--- config.mk ---
export PLATFORM = asap7
export DESIGN_NAME = noc_traffic_node
export DESIGN_NICKNAME = d
export VERILOG_FILES = /design/src/rtl/noc_traffic_node.sv
export SDC_FILE = /design/constraint.sdc
export NUM_CORES = 1
export LEC_CHECK = 0
export ABC_AREA = 1
export BUFFER_PORTS_ARGS = -buffer_cell BUFx4_ASAP7_75t_R
export CAP_MARGIN = 25
export CORE_ASPECT_RATIO = 1.75
export CORE_MARGIN = 2.5
export CORE_UTILIZATION = 59
export CORNER = BC
export CTS_CLUSTER_SIZE = 20
export DETAILED_ROUTE_END_ITERATION = 10
export PLACE_DENSITY = 0.83
export SYNTH_ARGS = -nofsm -noshare
export SYNTH_HDL_FRONTEND = slang
export SYNTH_SLANG_ARGS = --single-unit
--- constraint.sdc ---
# times in ps, capacitances in fF
create_clock -name noc_clk -period 267 [get_ports noc_clk]
set_input_delay 26.7 -clock noc_clk [delete_from_list [all_inputs] [get_ports noc_clk]]
set_output_delay 26.7 -clock noc_clk [all_outputs]
set_load 5 [all_outputs]
--- src/rtl/noc_traffic_node.sv ---
// noc_traffic_node: mesh NoC endpoint. It generates bursts of numbered test
// packets toward a fixed or sweeping destination, and checks incoming packets
// addressed to this node for framing, index and sequence errors.
module noc_traffic_node #(
  parameter int unsigned X_ID     = 0,
  parameter int unsigned Y_ID     = 0,
  parameter int unsigned NOC_X    = 4,
  parameter int unsigned NOC_Y    = 4,
  parameter int unsigned FLIT_W   = 32,
  parameter int unsigned SEQ_W    = 8,
  parameter int unsigned PKT_LEN  = 4,
  parameter int unsigned NUM_PKTS = 16,
  parameter int unsigned GAP_CYC  = 0,
  parameter int unsigned DST_MODE = 0,
  parameter int unsigned DST_X    = 1,
  parameter int unsigned DST_Y    = 0
) (
  input  logic              noc_clk,
  input  logic              noc_rst_n,
  input  logic              send_start,
  output logic              tx_valid,
  input  logic              tx_ready,
  output logic [FLIT_W-1:0] tx_flit,
  input  logic              rx_valid,
  output logic              rx_ready,
  input  logic [FLIT_W-1:0] rx_flit,
  output logic              send_busy,
  output logic              send_done,
  output logic [15:0]       rx_pkt_count,
  output logic [15:0]       rx_err_count,
  output logic              rx_err
);

  localparam int unsigned XW  = (NOC_X > 1) ? $clog2(NOC_X) : 1;
  localparam int unsigned YW  = (NOC_Y > 1) ? $clog2(NOC_Y) : 1;
  localparam int unsigned IDW = XW + YW;

  localparam logic [XW-1:0]  SELF_X    = XW'(X_ID);
  localparam logic [YW-1:0]  SELF_Y    = YW'(Y_ID);
  localparam logic [IDW-1:0] SELF_ID   = {SELF_Y, SELF_X};
  localparam logic [XW-1:0]  MAX_X     = XW'(NOC_X - 1);
  localparam logic [YW-1:0]  MAX_Y     = YW'(NOC_Y - 1);
  localparam logic [IDW-1:0] FIXED_DST = {YW'(DST_Y), XW'(DST_X)};
  localparam logic [7:0]     LAST_IDX  = 8'(PKT_LEN - 1);
  localparam logic [31:0]    LAST_PKT  = 32'(NUM_PKTS - 1);
  localparam logic [7:0]     GAP_LOAD  = 8'(GAP_CYC - 1);

  localparam logic [1:0] T_BODY   = 2'b00;
  localparam logic [1:0] T_HEAD   = 2'b01;
  localparam logic [1:0] T_TAIL   = 2'b10;
  localparam logic [1:0] T_SINGLE = 2'b11;

  // ---------------------------------------------------------------------------
  // Generator
  // ---------------------------------------------------------------------------
  typedef enum logic [2:0] {
    S_IDLE,
    S_HEAD,
    S_BODY,
    S_GAP,
    S_DONE
  } gen_state_t;

  gen_state_t       r_gen_state;
  gen_state_t       w_gen_next;
  logic [7:0]       r_idx;
  logic [SEQ_W-1:0] r_seq;
  logic [31:0]      r_pkt_cnt;
  logic [7:0]       r_gap_cnt;
  logic [IDW-1:0]   r_dst;

  logic             w_xfer;
  logic             w_start;
  logic             w_eop;
  logic [IDW-1:0]   w_dst_step1;
  logic [IDW-1:0]   w_dst_step2;
  logic [IDW-1:0]   w_dst_adv;
  logic [IDW-1:0]   w_dst_first;

  // Row-major advance: x first, wrapping into the next row, then wrap y.
  function automatic logic [IDW-1:0] step_dst(input logic [IDW-1:0] cur);
    logic [XW-1:0] x;
    logic [YW-1:0] y;
    x = cur[XW-1:0];
    y = cur[IDW-1:XW];
    if (x == MAX_X) begin
      x = '0;
      y = (y == MAX_Y) ? '0 : y + 1'b1;
    end else begin
      x = x + 1'b1;
    end
    return {y, x};
  endfunction

  assign w_xfer = tx_valid && tx_ready;

  // Destination sequencing; a single step can land on this node, so a second
  // step is taken to skip over it.
  always_comb begin
    w_dst_step1 = step_dst(r_dst);
    w_dst_step2 = step_dst(w_dst_step1);
    w_dst_adv   = (w_dst_step1 == SELF_ID) ? w_dst_step2 : w_dst_step1;
    w_dst_first = (SELF_ID == '0) ? step_dst('0) : '0;
    if (DST_MODE == 0) begin
      w_dst_adv   = FIXED_DST;
      w_dst_first = FIXED_DST;
    end
  end

  // Generator state register.
  always_ff @(posedge noc_clk) begin
    if (!noc_rst_n) r_gen_state <= S_IDLE;
    else            r_gen_state <= w_gen_next;
  end

  // Generator next-state logic and packet-boundary detection.
  always_comb begin
    w_gen_next = r_gen_state;
    w_start    = 1'b0;
    w_eop      = 1'b0;
    case (r_gen_state)
      S_IDLE, S_DONE: begin
        if (send_start) begin
          w_gen_next = S_HEAD;
          w_start    = 1'b1;
        end
      end
      S_HEAD: begin
        if (w_xfer) begin
          if (PKT_LEN > 1) w_gen_next = S_BODY;
          else             w_eop      = 1'b1;
        end
      end
      S_BODY: begin
        if (w_xfer && (r_idx == LAST_IDX)) w_eop = 1'b1;
      end
      S_GAP: begin
        if (r_gap_cnt == '0) w_gen_next = S_HEAD;
      end
      default: w_gen_next = S_IDLE;
    endcase
    if (w_eop) begin
      if (r_pkt_cnt == LAST_PKT) w_gen_next = S_DONE;
      else if (GAP_CYC > 0)      w_gen_next = S_GAP;
      else                       w_gen_next = S_HEAD;
    end
  end

  // Generator datapath: flit index, sequence, packet count, gap timer, dest.
  always_ff @(posedge noc_clk) begin
    if (!noc_rst_n) begin
      r_idx     <= '0;
      r_seq     <= '0;
      r_pkt_cnt <= '0;
      r_gap_cnt <= '0;
      r_dst     <= '0;
    end else begin
      if (w_start) begin
        r_seq     <= '0;
        r_pkt_cnt <= '0;
        r_dst     <= w_dst_first;
      end
      if (r_gen_state == S_HEAD && w_xfer) r_idx <= 8'd1;
      if (r_gen_state == S_BODY && w_xfer) r_idx <= r_idx + 8'd1;
      if (w_eop) begin
        r_seq     <= r_seq + 1'b1;
        r_pkt_cnt <= r_pkt_cnt + 32'd1;
        r_gap_cnt <= GAP_LOAD;
        r_dst     <= w_dst_adv;
      end
      if (r_gen_state == S_GAP && r_gap_cnt != '0) r_gap_cnt <= r_gap_cnt - 8'd1;
    end
  end

  // Flit formatting and status outputs. Everything is derived from registers
  // that only move on a transfer, so a stalled flit stays stable.
  always_comb begin
    tx_valid  = 1'b0;
    tx_flit   = '0;
    send_busy = 1'b0;
    send_done = 1'b0;
    case (r_gen_state)
      S_HEAD: begin
        tx_valid  = 1'b1;
        send_busy = 1'b1;
        tx_flit[FLIT_W-1 -: 2]        = (PKT_LEN == 1) ? T_SINGLE : T_HEAD;
        tx_flit[2*IDW+SEQ_W-1:0]      = {r_seq, SELF_ID, r_dst};
      end
      S_BODY: begin
        tx_valid  = 1'b1;
        send_busy = 1'b1;
        tx_flit[FLIT_W-1 -: 2]        = (r_idx == LAST_IDX) ? T_TAIL : T_BODY;
        tx_flit[8+SEQ_W-1:0]          = {r_seq, r_idx};
      end
      S_GAP:   send_busy = 1'b1;
      S_DONE:  send_done = 1'b1;
      default: ;
    endcase
  end

  // ---------------------------------------------------------------------------
  // Checker
  // ---------------------------------------------------------------------------
  typedef enum logic {
    C_EXPECT_HEAD,
    C_IN_PKT
  } chk_state_t;

  chk_state_t       r_chk_state;
  chk_state_t       w_chk_next;
  logic             r_rx_ready;
  logic [7:0]       r_exp_idx;
  logic [SEQ_W-1:0] r_cap_seq;
  logic [15:0]      r_pkt_count;
  logic [15:0]      r_err_count;
  logic             r_err;

  logic             w_rx_xfer;
  logic [1:0]       w_rx_type;
  logic [IDW-1:0]   w_rx_dst;
  logic [SEQ_W-1:0] w_rx_head_seq;
  logic [7:0]       w_rx_idx;
  logic [SEQ_W-1:0] w_rx_body_seq;
  logic             w_err;
  logic             w_pkt_ok;
  logic             w_capture;
  logic             w_idx_inc;

  assign w_rx_xfer     = rx_valid && r_rx_ready;
  assign w_rx_type     = rx_flit[FLIT_W-1 -: 2];
  assign w_rx_dst      = rx_flit[IDW-1:0];
  assign w_rx_head_seq = rx_flit[2*IDW +: SEQ_W];
  assign w_rx_idx      = rx_flit[7:0];
  assign w_rx_body_seq = rx_flit[8 +: SEQ_W];

  assign rx_ready     = r_rx_ready;
  assign rx_pkt_count = r_pkt_count;
  assign rx_err_count = r_err_count;
  assign rx_err       = r_err;

  // Checker state register.
  always_ff @(posedge noc_clk) begin
    if (!noc_rst_n) r_chk_state <= C_EXPECT_HEAD;
    else            r_chk_state <= w_chk_next;
  end

  // Checker next-state logic and per-flit verdict.
  always_comb begin
    w_chk_next = r_chk_state;
    w_err      = 1'b0;
    w_pkt_ok   = 1'b0;
    w_capture  = 1'b0;
    w_idx_inc  = 1'b0;
    if (w_rx_xfer) begin
      if (w_rx_type == T_HEAD || w_rx_type == T_SINGLE) begin
        if (w_rx_dst != SELF_ID) begin
          w_err      = 1'b1;
          w_chk_next = C_EXPECT_HEAD;
        end else begin
          // A head arriving mid-packet is flagged but still starts a new packet.
          if (r_chk_state == C_IN_PKT) w_err = 1'b1;
          if (w_rx_type == T_HEAD) begin
            w_capture  = 1'b1;
            w_chk_next = C_IN_PKT;
          end else begin
            w_chk_next = C_EXPECT_HEAD;
            if (r_chk_state == C_EXPECT_HEAD) w_pkt_ok = 1'b1;
          end
        end
      end else if (r_chk_state == C_EXPECT_HEAD) begin
        w_err = 1'b1;
      end else if ((w_rx_idx != r_exp_idx) || (w_rx_body_seq != r_cap_seq) ||
                   ((w_rx_type == T_TAIL) != (r_exp_idx == LAST_IDX))) begin
        w_err      = 1'b1;
        w_chk_next = C_EXPECT_HEAD;
      end else if (w_rx_type == T_TAIL) begin
        w_pkt_ok   = 1'b1;
        w_chk_next = C_EXPECT_HEAD;
      end else begin
        w_idx_inc = 1'b1;
      end
    end
  end

  // Checker datapath: captured packet context and saturating statistics.
  always_ff @(posedge noc_clk) begin
    if (!noc_rst_n) begin
      r_rx_ready  <= 1'b0;
      r_exp_idx   <= '0;
      r_cap_seq   <= '0;
      r_pkt_count <= '0;
      r_err_count <= '0;
      r_err       <= 1'b0;
    end else begin
      r_rx_ready <= 1'b1;
      if (w_capture) begin
        r_exp_idx <= 8'd1;
        r_cap_seq <= w_rx_head_seq;
      end else if (w_idx_inc) begin
        r_exp_idx <= r_exp_idx + 8'd1;
      end
      if (w_pkt_ok && r_pkt_count != '1) r_pkt_count <= r_pkt_count + 16'd1;
      if (w_err) begin
        r_err <= 1'b1;
        if (r_err_count != '1) r_err_count <= r_err_count + 16'd1;
      end
    end
  end

endmodule

Word level (Yosys, flattened, before mapping):

Index checks and enable logic that the tools add are counted.

* add/subtract/negate cells: 7
* $mul: 0
* divide/modulo/power cells: 0
* magnitude comparators: 0
* eq/ne operators: 19
* shift-type cells: 0
* mux-type cells: 53
* bitwise gates (word level): 1
* reductions and logical operators: 24

Operators by type and width (number)
* $mux W32: 2
* $mux W8: 6
* $mux W1: 36
* $add A16 B1 Y16 const B: 2
* $add A32 B1 Y32 const B: 1
* $eq A32 B4 Y1 const B: 1
* $ne A16 B16 Y1 const B: 2
* $pmux W16 S2: 1
* $add A8 B1 Y8 const B: 3
* $eq A8 B2 Y1 const B: 2
* $ne A8 B8 Y1: 2
* $mux W3: 5
* $pmux W3 S4: 1
* $ne A3 B3 Y1 const B: 3
* $logic_not A8 Y1: 1
* $reduce_bool A2 Y1: 4
* $reduce_bool A8 Y1: 1
* $sub A8 B1 Y8 const B: 1
* $logic_and A1 B1 Y1: 7
* $eq A3 B2 Y1 const B: 2
* $reduce_or A2 Y1: 3
* $eq A2 B2 Y1 const B: 2
* $pmux W2 S2: 1
* $reduce_and A4 Y1: 1
* other kinds (12): 14

* register bits: 111
* latch bits: 0
* RAM bits: 0
* bits in read-only memories: 0
* bits of input ports: 37
* output and inout bits: 69
* logic and storage cells: 118
* memories: 0

Depth between registers and ports, before layout:

Gate-level depths: netlist of run 1.

* depth in word-level cells: 9
* mapped depth: 13
* gate-level depth less buffers: 12

Worst setup path before layout of run 1:

OpenSTA, ideal clock, no wires.

* kind: register -> register
* start: register r_gen_state[1]
* end: register r_pkt_cnt[29]
* library setup time: 15.2 ps
* data arrival time: 229.9 ps
* required time: 251.8 ps
* path slack: 21.9 ps
* cell stages (with the launch flop): 13
* path through: DFFHQNx1 > INVx2 > AND3x1 > BUFx6f > AND3x1 > BUFx3 > NAND2x2 > INVx4 > AND3x1 > BUFx6f > AND2x4 > AOI21x1 > NOR2x2

* longest elaborated chain between the ends: 8
* elaborated cells between the ends (all ways): 14
* those cells by class: 3 x eq/ne; 5 x mux; 6 x reduce/logical

Ends and longest elaborated chain
* start: declaration: RTL line 64 `gen_state_t r_gen_state;`
* start signal: assignment: RTL line 113 `else r_gen_state <= w_gen_next;`
* $eq A3 B1 Y1 or $eq A3 B2 Y1 (tied branches): RTL line 182, 121
* $reduce_or A2 Y1 (no source line)
* $mux W1: RTL line 182 `case (r_gen_state)`
* $logic_and A1 B1 Y1: RTL line 95 `assign w_xfer = tx_valid && tx_ready;`
* $logic_and A1 B1 Y1: RTL line 135 `if (w_xfer && (r_idx == LAST_IDX)) w_eop = 1'b1;`
* $mux W1: RTL line 135
* $mux W1: RTL line 121 `case (r_gen_state)`
* $mux W32 or $reduce_bool A2 Y1 (tied branches)
* end signal: assignment: RTL line 167 `r_pkt_cnt <= r_pkt_cnt + 32'd1;`
* end: declaration: RTL line 68 `logic [31:0] r_pkt_cnt;`

Several ways; a longest one is shown, not always the timed one.
A chain may end at the register's enable or synchronous reset.

Worst setup path in the final report of run 1:

* start: register r_exp_idx[1]
* end: register r_err_count[13], in the netlist rx_err_count[13]

* longest elaborated chain between the ends: 8
* elaborated cells between the ends (all ways): 10
* those cells by class: 3 x eq/ne; 4 x mux; 3 x reduce/logical

Ends and longest elaborated chain
* start: declaration: RTL line 212 `logic [7:0] r_exp_idx;`
* start signal: assignment: RTL line 300 `r_exp_idx <= r_exp_idx + 8'd1;`
* $eq A8 B2 Y1 or $ne A8 B8 Y1 (tied branches): RTL line 273, 272
* $ne A1 B1 Y1 or $logic_or A1 B1 Y1 (tied branches): RTL line 273, 272
* $logic_or A1 B1 Y1 *: RTL line 272 `end else if ((w_rx_idx != r_exp_idx) || (w_rx_body_seq != r_cap_seq) ||`
* $mux W1 *: RTL line 272
* $mux W1 *: RTL line 270 `end else if (r_chk_state == C_EXPECT_HEAD) begin`
* $mux W1 *: RTL line 255 `if (w_rx_type == T_HEAD || w_rx_type == T_SINGLE) begin`
* $mux W1 *: RTL line 254 `if (w_rx_xfer) begin`
* $reduce_and A2 Y1 (no source line) *
* end signal: assignment: RTL line 305 `if (r_err_count != '1) r_err_count <= r_err_count + 16'd1;`
* end: declaration: RTL line 215 `logic [15:0] r_err_count;`

Mark *: on every way between the ends. The rest lies on a longest branch, timed or not.

==> run_results.csv, run 1 <==
group,metric,value,unit
outcome,status,"complete, no violations",
worst_setup_path,arrival,293,ps
detailed_routing,via_per_inst,6.475,
worst_setup_path,worstSetupPathType,"reg2reg",
floorplanning,die-area,343.5,um2
detailed_routing,drt_iter0_drc,132,
worst_setup_path,cp_top_family,"simple AND/OR/NAND/NOR gates",
synth,synth_xor_area_share,7.123,%
synth,syn_area_per_cell,0.1182,um2
synth,ys_warn_count,1,
hold_path,hold_end,"rx_pkt_count[2]",
layout,fin_util,68.67,%
synth,ys_top_cells_by_area,"DFFHQNx1, NAND2x1, NOR2x1",
worst_setup_path,crit_path_cell_trace,"NOR2x1 > INVx1 > NOR2x1 > NAND2x1 > XOR2x2 > NOR2x1 > AOI21x1 > NAND2x1 > NOR2x2 > NAND2x1 > AOI21x1",
synth,synth_top_area_share,30.59,%
cts,clk_latency,52,ps
global_routing,grt_pass1_vias,6924,
worst_setup_path,required,305,ps
worst_setup_path,worstPathMaxFanout,15,
layout,fill_cells,946,
floorplanning,die_w,15.12,um
sta,max_slew.worst_pin.slew,89.66,ps
sta,fin_crit_sh,95.65,%
placed_design,gp_congestion,0.5246,
sta,holdWs,8.416,ps
sta,slew_headroom,71.98,%
detailed_routing,drt_pass1_iterations,4,
job,max_cap_violations,0,
synth,synth_flop_cell,"DFFHQNx1",
layout,nNetsFinal,1020,
detailed_routing,num_vias,7226,
synth,synthCells,895,
synth,yosys.area_share.simple,33.58,%
cts,tritoncts,"built",
global_routing,grt_pass1_wl,3.336,mm
synth,yosys.area_share.adder,0,%
synth,syn_area,105.8,um2
power_and_ir_drop,fin_total_pwr,1.435,mW
worst_setup_path,startpoint_type,"flop",
detailed_routing,totalWireLength,2.091,mm
global_routing,track_usage,7.332,%
cts,clockBufferDepth,2,
synth,ys_types,38,
worst_setup_path,r2r_setup_slack,12,ps
floorplanning,rows,64,
worst_setup_path,timing.rr.end,"rx_err_count[13]",
power_and_ir_drop,vdd_drop_max,6.870,mV
worst_setup_path,slowest_stage,"DFFHQNx1",
sta,maxSlewViolCount,0,
detailed_routing,wire_per_inst,1.874,um
synth,synth_comb_area_leader,"simple AND/OR/NAND/NOR gates",
synth,synth-seq-cells,111,
synth,yosysMostFrequentCell,"INVx1",
layout,drive_gt1_share,26.82,%
floorplanning,ios,106,
sta,rsz0062_at_grt,"false",
cts,clock_sinks,111,
hold_path,hold_class,"in2reg",
worst_setup_path,timing.rr.start,"r_exp_idx[1]",
global_routing,grt_max_degree,47,
worst_setup_path,cpPeakStageDelay,48,ps
layout,syn_to_final_growth,12.62,%
detailed_routing,ant_nets,0,
hold_path,worstHoldPathCells,3,
layout,n_antenna_cell,0,
hold_path,min-delay-start,"noc_rst_n",
cts,htreeDepth,3,
placed_design,dp_hpwl,1.670,mm
worst_setup_path,critPathLaunch,"r_exp_idx[1]",
sta,fin_crit,255.4,ps
floorplanning,core_area,173.6,um2
worst_setup_path,path_buf_inv,1,
power_and_ir_drop,leakagePower,76.45,nW
global_routing,overflow,0,
floorplanning,die_y,22.72,um
synth,yosys.area.top_type,"DFFHQNx1",
sta,setup_tns,0,ps
power_and_ir_drop,cellPowerDensity,12040,mW/mm2
sta,hold_viol,0,
synth,yosysSeqAreaShare,30.59,%
worst_setup_path,reg2regPathDepth,11,
detailed_routing,route.detailed.drc,0,
synth,synthTopCellsByCount,"INVx1, NAND2x1, DFFHQNx1",
synth,synthArstFlopShare,0,%
sta,setup_viol,0,
sta,max_freq,3915,MHz
cts,ctsResizeCount,0,
worst_setup_path,end_kind,"flop",
floorplanning,start_util,60.97,%
synth,synth-compound-area-share,19.32,%
sta,clock_skew,5.411,ps
cts,cts_buffers,9,
placed_design,port_buffers,77,
cts,clk_pin_slew,24,ps
worst_setup_path,crit_cells,11,
cts,cts_root_buffer,"BUFx4",
==> repair_timing <==
action,4_1_cts,5_1_grt
hold buffers,6,3
setup buffers,0,0
hold endpoints to repair,6,3
==> layout make-up <==
type	count	area [um2]	area share, %
inverter	145	6.474	5.432
clock buffer	14	2.056	1.725
clock inverter	2	0.1895	0.1590
tap	128	3.732	3.132
multi-input combinational	597	63.51	53.29
tie	14	0.6124	0.5138
sequential	111	32.37	27.16
timing repair buffer	105	10.24	8.588
==> per-layer routing <==
metal,up-vias,routed length [um],GRT usage [%]
M1,3032,-,-
M2,3844,724,13.91
M3,294,1170,17.24
M4,56,148,2.212
M5,0,47,1.538
M6,0,0,0
M7,-,0,0
==> stage by stage <==
step | instances | cell area [um2] | setup WS, ps
3_5_place_dp | 1091 | 116.3 | 16.59
5_1_grt | 1116 | 119.2 | 3.053
4_1_cts | 1113 | 119.0 | 13.67
2_1_floorplan | 908 | 106.4 | 21.88
6_report | 1116 | 119.2 | 11.60
3_3_place_gp | 1091 | 116.3 | 18.57
==> cell usage in the layout, fill, tap and decap left out, types with 21 or more instances in the layout <==
cell type / netlist / final
BUFx4: 0 / 86
AND3x1: 47 / 47
OAI21x1: 22 / 22
AO21x1: 31 / 31
DFFHQNx1: 111 / 111
NOR2x1: 88 / 88
NAND2x1: 131 / 131
AOI21x1: 54 / 54
AND2x2: 43 / 43
OA21x2: 21 / 21
XOR2x2: 44 / 44
INVx1: 139 / 138
==> where the power goes <==
| group | switching [mW] | total [mW] | leakage, nW | internal, mW |
|---|---|---|---|---|
| Combinational | 0.236 | 0.361 | 56.2 | 0.125 |
| Sequential | 0.0116 | 0.653 | 18.3 | 0.641 |
| Clock | 0.217 | 0.422 | 1.92 | 0.205 |
==> worst register-to-register path, stage delays in order (launching register included) <==
cell	delay [ps]
DFFHQNx1	48
NOR2x1	15
INVx1	14
NOR2x1	10
NAND2x1	14
XOR2x2	29
NOR2x1	15
AOI21x1	21
NAND2x1	17
NOR2x2	32
NAND2x1	19
AOI21x1	10
==> state kept, by name, summed over array words and instances (netlist names) <==
register	count
rx_err	1
r_gap_cnt	8
r_pkt_cnt	32
r_dst	1
r_gen_state	3
r_seq	8
r_idx	8
r_exp_idx	8
rx_pkt_count	16
r_chk_state	1
rx_ready	1
rx_err_count	16
r_cap_seq	8
==> cells by family (layout without fill, tap and decap cells) <==
| family | after synthesis | after routing |
|---|---|---|
| flip-flops | 111 | 111 |
| AND/OR/NAND/NOR | 374 | 374 |
| other | 1 | 14 |
| XOR/XNOR | 47 | 47 |
| AO/OA/AOI/OAI | 176 | 176 |
| buffers and inverters | 186 | 266 |
==> worst max path at each step <==
stage                  endpoint
2_1_floorplan     r_pkt_cnt[29]
3_3_place_gp    rx_err_count[8]
3_5_place_dp    rx_err_count[7]
4_1_cts        rx_err_count[13]
5_1_grt         rx_err_count[8]
6_report       rx_err_count[13]
No activity file was read; power rests on OpenSTA's default activity.
==> run 2, diff against run 1 <==
==> constraint.sdc (replaced) <==
# times in ps, capacitances in fF
create_clock -name noc_clk -period 267 [get_ports noc_clk]
set_input_delay 40.05 -clock noc_clk [delete_from_list [all_inputs] [get_ports noc_clk]]
set_output_delay 40.05 -clock noc_clk [all_outputs]
set_load 5 [all_outputs]
==> run 2 against run 1 <==
Core utilization grew 0.17 points. Flip-flop and latch count is the same. Count of clock-buffer cells in the layout unchanged. Clock skew is 0.77 ps lower. Worst hold slack better by 4.7 ps. Wire length decreased by 0.19%. Largest power group unchanged. First-iteration DRC count is 7.6% higher.
==> run_results.csv, run 2 (synthesized netlist as in run 1, its figures left out) <==
group,metric,value,unit
job,max_cap_violations,0,
worst_setup_path,startpoint_type,"flop",
detailed_routing,num_vias,7267,
sta,hold_viol,0,
detailed_routing,drt_iter0_drc,142,
cts,cts_buffers,9,
detailed_routing,ant_nets,0,
sta,slew_headroom,73.52,%
sta,max_freq,3900,MHz
sta,fin_crit_sh,96.04,%
sta,clock_skew,4.637,ps
floorplanning,die_w,15.12,um
layout,fill_cells,934,
placed_design,gp_congestion,0.5273,
layout,nNetsFinal,1013,
detailed_routing,top_layer,"M5",
worst_setup_path,reg2regPathDepth,11,
cts,clock_sinks,111,
cts,clockBufferDepth,2,
layout,final_cell_mix,"INVx1, NAND2x1, DFFHQNx1",
floorplanning,ios,106,
power_and_ir_drop,leakagePower,76.94,nW
sta,setup_tns,0,ps
layout,top_register,"r_pkt_cnt",
detailed_routing,drt_pass1_iterations,3,
detailed_routing,wire_per_inst,1.882,um
cts,tritoncts,"built",
floorplanning,die-area,343.5,um2
worst_setup_path,required,227,ps
global_routing,grt_pass1_vias,6892,
worst_setup_path,worstSetupPathType,"reg2out",
outcome,status,"complete, no violations",
detailed_routing,wl_m2,705,um
layout,final_area,119.5,um2
floorplanning,die_y,22.72,um
placed_design,dp_hpwl,1.659,mm
sta,fin_crit,256.4,ps
layout,drive_gt1_share,26.40,%
worst_setup_path,timing.rr.start,"r_exp_idx[1]",
detailed_routing,m3WireLength,1.159,mm
detailed_routing,totalWireLength,2.087,mm
hold_path,min-delay-start,"send_start",
sta,maxSlewViolCount,0,
worst_setup_path,crit_path_cell_trace,"INVx2 > AND3x1 > NOR2x2 > BUFx3 > NOR2x1 > BUFx4",
power_and_ir_drop,vdd_drop_max,5.688,mV
worst_setup_path,timing.rr.end,"rx_pkt_count[12]",
floorplanning,rows,64,
floorplanning,core_area,173.6,um2
global_routing,track_usage,7.317,%
worst_setup_path,cpPeakStageDelay,49,ps
layout,multiInputGateArea,63.51,um2
worst_setup_path,end_kind,"primary output",
cts,clk_latency,52,ps
global_routing,grt_pass1_wl,3.321,mm
worst_setup_path,worstPathMaxFanout,9,
global_routing,overflow,0,
cts,cts_hold_buf,0,
cts,htreeDepth,3,
worst_setup_path,slowest_stage,"DFFHQNx2",
detailed_routing,via_per_inst,6.553,
cts,cts_root_buffer,"BUFx4",
sta,max_slew.worst_pin.slew,84.75,ps
detailed_routing,route.detailed.drc,0,
hold_path,hold_end,"r_pkt_cnt[20]",
power_and_ir_drop,cellPowerDensity,12650,mW/mm2
layout,seq_area,32.38,um2
sta,rsz0062_at_grt,"false",
placed_design,place_area,116.4,um2
sta,setup_viol,0,
worst_setup_path,arrival,216,ps
hold_path,hold_class,"in2reg",
layout,syn_to_final_growth,12.90,%
layout,mostFrequentLayoutCell,"INVx1",
hold_path,worstHoldPathCells,3,
placed_design,port_buffers,77,
cts,clk_pin_slew,25,ps
worst_setup_path,r2r_setup_slack,11,ps
global_routing,grt_max_degree,47,
layout,largest_reg_flops,32,
layout,n_antenna_cell,0,
detailed_routing,dr_wl_m4,169,um
floorplanning,start_util,60.97,%
## run 2: cell count changes in the layout (fill, tap and decap cells not counted), sizes merged
cell | previous run | this run
INV | 147 | 146
CKINVDC | 0 | 1
BUF | 119 | 112
## run 2: routing by layer
layer | up-vias | GRT usage [%]
M1 | 3018 | -
M2 | 3894 | 13.85
M3 | 300 | 16.97
M4 | 55 | 2.384
M5 | 0 | 1.711
M6 | 0 | 0
M7 | - | 0
## run 2: where the power goes
group,internal [mW],switching [mW],total (mW)
combinational,0.126,0.236,0.363
sequential,0.642,0.00994,0.652
clock,0.271,0.226,0.497
total,1.04,0.472,1.51
## run 2: worst max-delay path, delay by kind of cell, from the launching register on
kind          cells  cell delay (ps)
simple gates      3               55
buf+inv           3               58
flops             1               49
## run 2: through the flow
step | hold slack (ps) | cells | setup WS (ps) | util [%] | total power [mW]
after floorplan | 30.85 | 908 | 21.88 | - | 0.9723
after global placement | 36.32 | 1092 | 16.67 | 67.04 | 1.034
after detailed placement | 36.81 | 1092 | 15.82 | 67.04 | 1.036
after CTS | 11.60 | 1108 | 2.630 | 68.78 | 1.511
after global routing | 10.71 | 1109 | 2.891 | 68.83 | 1.548
final | 13.15 | 1109 | 10.57 | 68.83 | 1.511
## run 2: repair_timing
action	in CTS	in global routing
setup buffers	0	1
setup endpoints to repair	0	8
gates resized for setup	0	1
## run 2: area by class of cell
cell class,count,share of cell area (%)
clock buffer,14,2.160
tap,128,3.124
inverter,145,5.419
tie,14,0.5126
sequential,111,27.11
multi-input combinational,597,53.16
clock inverter,2,0.3539
timing repair buffer,98,8.164
## run 2: how the worst max path moves through the flow
stage,slack [ps],depth (start not counted),to,startpoint
floorplan,22,12,r_pkt_cnt[29],r_gen_state[1]
global placement,17,11,rx_err_count[8],r_exp_idx[1]
detailed placement,16,11,rx_err_count[8],r_exp_idx[1]
CTS,3,6,tx_flit[9],r_gen_state[1]
global route,3,11,rx_pkt_count[12],r_exp_idx[1]
finish,11,6,tx_flit[9],r_gen_state[1]
==> run 3, diff against run 2 <==
--- a/config.mk
+++ b/config.mk
@@ -6,15 +6,15 @@
 export NUM_CORES = 1
 export LEC_CHECK = 0
 export ABC_AREA = 1
-export BUFFER_PORTS_ARGS = -buffer_cell BUFx4_ASAP7_75t_R
 export CAP_MARGIN = 25
 export CORE_ASPECT_RATIO = 1.75
 export CORE_MARGIN = 2.5
-export CORE_UTILIZATION = 59
+export CORE_UTILIZATION = 63
 export CORNER = BC
 export CTS_CLUSTER_SIZE = 20
 export DETAILED_ROUTE_END_ITERATION = 10
-export PLACE_DENSITY = 0.83
+export DONT_BUFFER_PORTS = 1
+export PLACE_DENSITY = 0.81
 export SYNTH_ARGS = -nofsm -noshare
 export SYNTH_HDL_FRONTEND = slang
 export SYNTH_SLANG_ARGS = --single-unit
==> run 3 against run 2 <==
Wire length rose by 5.7%. Worst hold slack got worse by 9.7 ps. Sequential share of layout area rose by 1.9 points. Clock skew rose by 0.77 ps. Combinational power fell by 12%. First-iteration DRC count rose by 17%. Register-to-register slack barely moved. Largest cell class unchanged. Final area fell by 6.4%. Setup slack got worse by 0.35 ps. Sequential power rose by 0.6%.
==> run_results.csv, run 3 (synthesized netlist as in run 1, its figures left out) <==
group,metric,value,unit
cts,tritoncts,"built",
power_and_ir_drop,cellPowerDensity,11820,mW/mm2
placed_design,placed_cells,1018,
layout,mostFrequentLayoutCell,"INVx1",
outcome,status,"complete, no violations",
floorplanning,die_w,14.80,um
sta,fin_crit_sh,96.17,%
sta,max_freq,3894,MHz
power_and_ir_drop,vdd_drop_max,5.387,mV
floorplanning,die_y,22.15,um
layout,drive_gt1_share,21.72,%
layout,fill_cells,886,
sta,setup_tns,0,ps
worst_setup_path,end_kind,"flop",
sta,holdWs,3.423,ps
sta,worst_slack,10.22,ps
worst_setup_path,crit_path_cell_trace,"NAND2x1 > NOR2x1 > NAND2x1 > XOR2x2 > NOR2x1 > AOI21x1 > NAND2x1 > NOR2x2 > NAND2x1 > AOI21x1",
placed_design,dp_slack,7.344,ps
sta,setup_viol,0,
detailed_routing,route.detailed.drc,0,
floorplanning,rows,62,
detailed_routing,via_per_inst,6.894,
sta,rsz0062_at_grt,"false",
cts,htreeDepth,3,
layout,layout.cells.non_filler,1045,
layout,n_antenna_cell,0,
floorplanning,ios,106,
worst_setup_path,startpoint_type,"flop",
sta,slew_headroom,61.10,%
cts,cts_buffers,9,
cts,clk_latency,53,ps
layout,syn_to_final_growth,5.662,%
placed_design,port_buffers,0,
sta,clock_skew,5.404,ps
global_routing,grt_pass1_vias,7198,
cts,clockBufferDepth,2,
sta,fin_crit,256.8,ps
worst_setup_path,worstPathMaxFanout,15,
detailed_routing,ant_nets,0,
worst_setup_path,cpPeakStageDelay,59,ps
placed_design,dp_hpwl,1.753,mm
power_and_ir_drop,leakagePower,69.56,nW
job,max_cap_violations,0,
global_routing,grt_pass1_wl,3.446,mm
sta,max_slew.worst_pin.slew,124.5,ps
global_routing,grt_max_degree,47,
layout,largest_reg_flops,32,
detailed_routing,wire_per_inst,2.110,um
worst_setup_path,worstSetupPathType,"reg2reg",
sta,hold_viol,0,
sta,maxSlewViolCount,0,
worst_setup_path,slowest_stage,"DFFHQNx1",
cts,clk_pin_slew,27,ps
layout,top_register,"r_pkt_cnt",
hold_path,hold_class,"in2reg",
detailed_routing,drt_pass1_iterations,4,
cts,clock_sinks,111,
layout,final_area,111.8,um2
worst_setup_path,cp_common_cell,"NAND2x1",
detailed_routing,totalWireLength,2.205,mm
layout,nNetsFinal,953,
detailed_routing,num_vias,7204,
cts,cts_root_buffer,"BUFx4",
placed_design,place_area,109.1,um2
floorplanning,die-area,327.7,um2
global_routing,track_usage,8.072,%
worst_setup_path,arrival,295,ps
placed_design,gp_congestion,0.5464,
worst_setup_path,required,305,ps
floorplanning,start_util,65.04,%
detailed_routing,drt_iter0_drc,166,
layout,final_cell_mix,"INVx1, NAND2x1, DFFHQNx1",
global_routing,overflow,0,
floorplanning,core_area,162.7,um2
-- run 3: final timing paths --
path,from,to,slack [ps],cells past startpoint
max,r_exp_idx[6],rx_err_count[2],10,10
max reg2reg,r_exp_idx[6],rx_err_count[2],10,10
min,rx_flit[31],r_exp_idx[5],3,3
min reg2reg,rx_pkt_count[15],rx_pkt_count[15],37,1
-- run 3: metrics by stage --
step	utilization [%]	total power, mW
after floorplan	-	0.9723
after global placement	67.06	0.9864
after detailed placement	67.06	0.9912
after CTS	68.70	1.321
after global routing	68.72	1.353
final	68.72	1.322
-- run 3: area by class of cell --
type / count / area [um2] / share of cell area, %
tie cells: 14 / 0.6124 / 0.5477
repair buffers: 38 / 3.339 / 2.986
multi-input cells: 597 / 63.51 / 56.80
flip-flops and latches: 111 / 32.38 / 28.96
clock buffers: 10 / 1.035 / 0.9258
well taps: 124 / 3.616 / 3.234
clock inverters: 6 / 0.8311 / 0.7433
inverters: 145 / 6.488 / 5.803
-- run 3: power breakdown --
part           internal, mW  total, mW  switching [mW]
clock network         0.110      0.347           0.237
registers             0.642      0.656          0.0143
logic                0.0961      0.318           0.222
total                 0.848       1.32           0.473
-- run 3: what timing repair did --
action                     CTS  global route
hold buffers                11             0
hold endpoints to repair    32             0
resized for setup            0             2
setup buffers                0             0
setup endpoints to repair    0             4
-- run 3: worst max-delay path: cells and delay by family, from the launching register on --
| kind | cells | cell delay [ps] |
|---|---|---|
| AOI/OAI and AO/OA | 2 | 27 |
| DFF | 1 | 59 |
| xor gates and xnor gates | 1 | 29 |
| and+or+nand+nor | 7 | 120 |
-- run 3: metal layers --
| layer | up-vias | global-route usage (%) | share of wire, % | routed length (um) |
|---|---|---|---|---|
| M7 | - | 0 | 0 | 0 |
| M6 | 0 | 0 | 0 | 0 |
| M5 | 0 | 2.440 | 4.4 | 98 |
| M4 | 76 | 2.745 | 9.0 | 199 |
| M3 | 344 | 19.92 | 58 | 1274 |
| M2 | 3886 | 13.26 | 29 | 633 |
| M1 | 2898 | - | - | - |
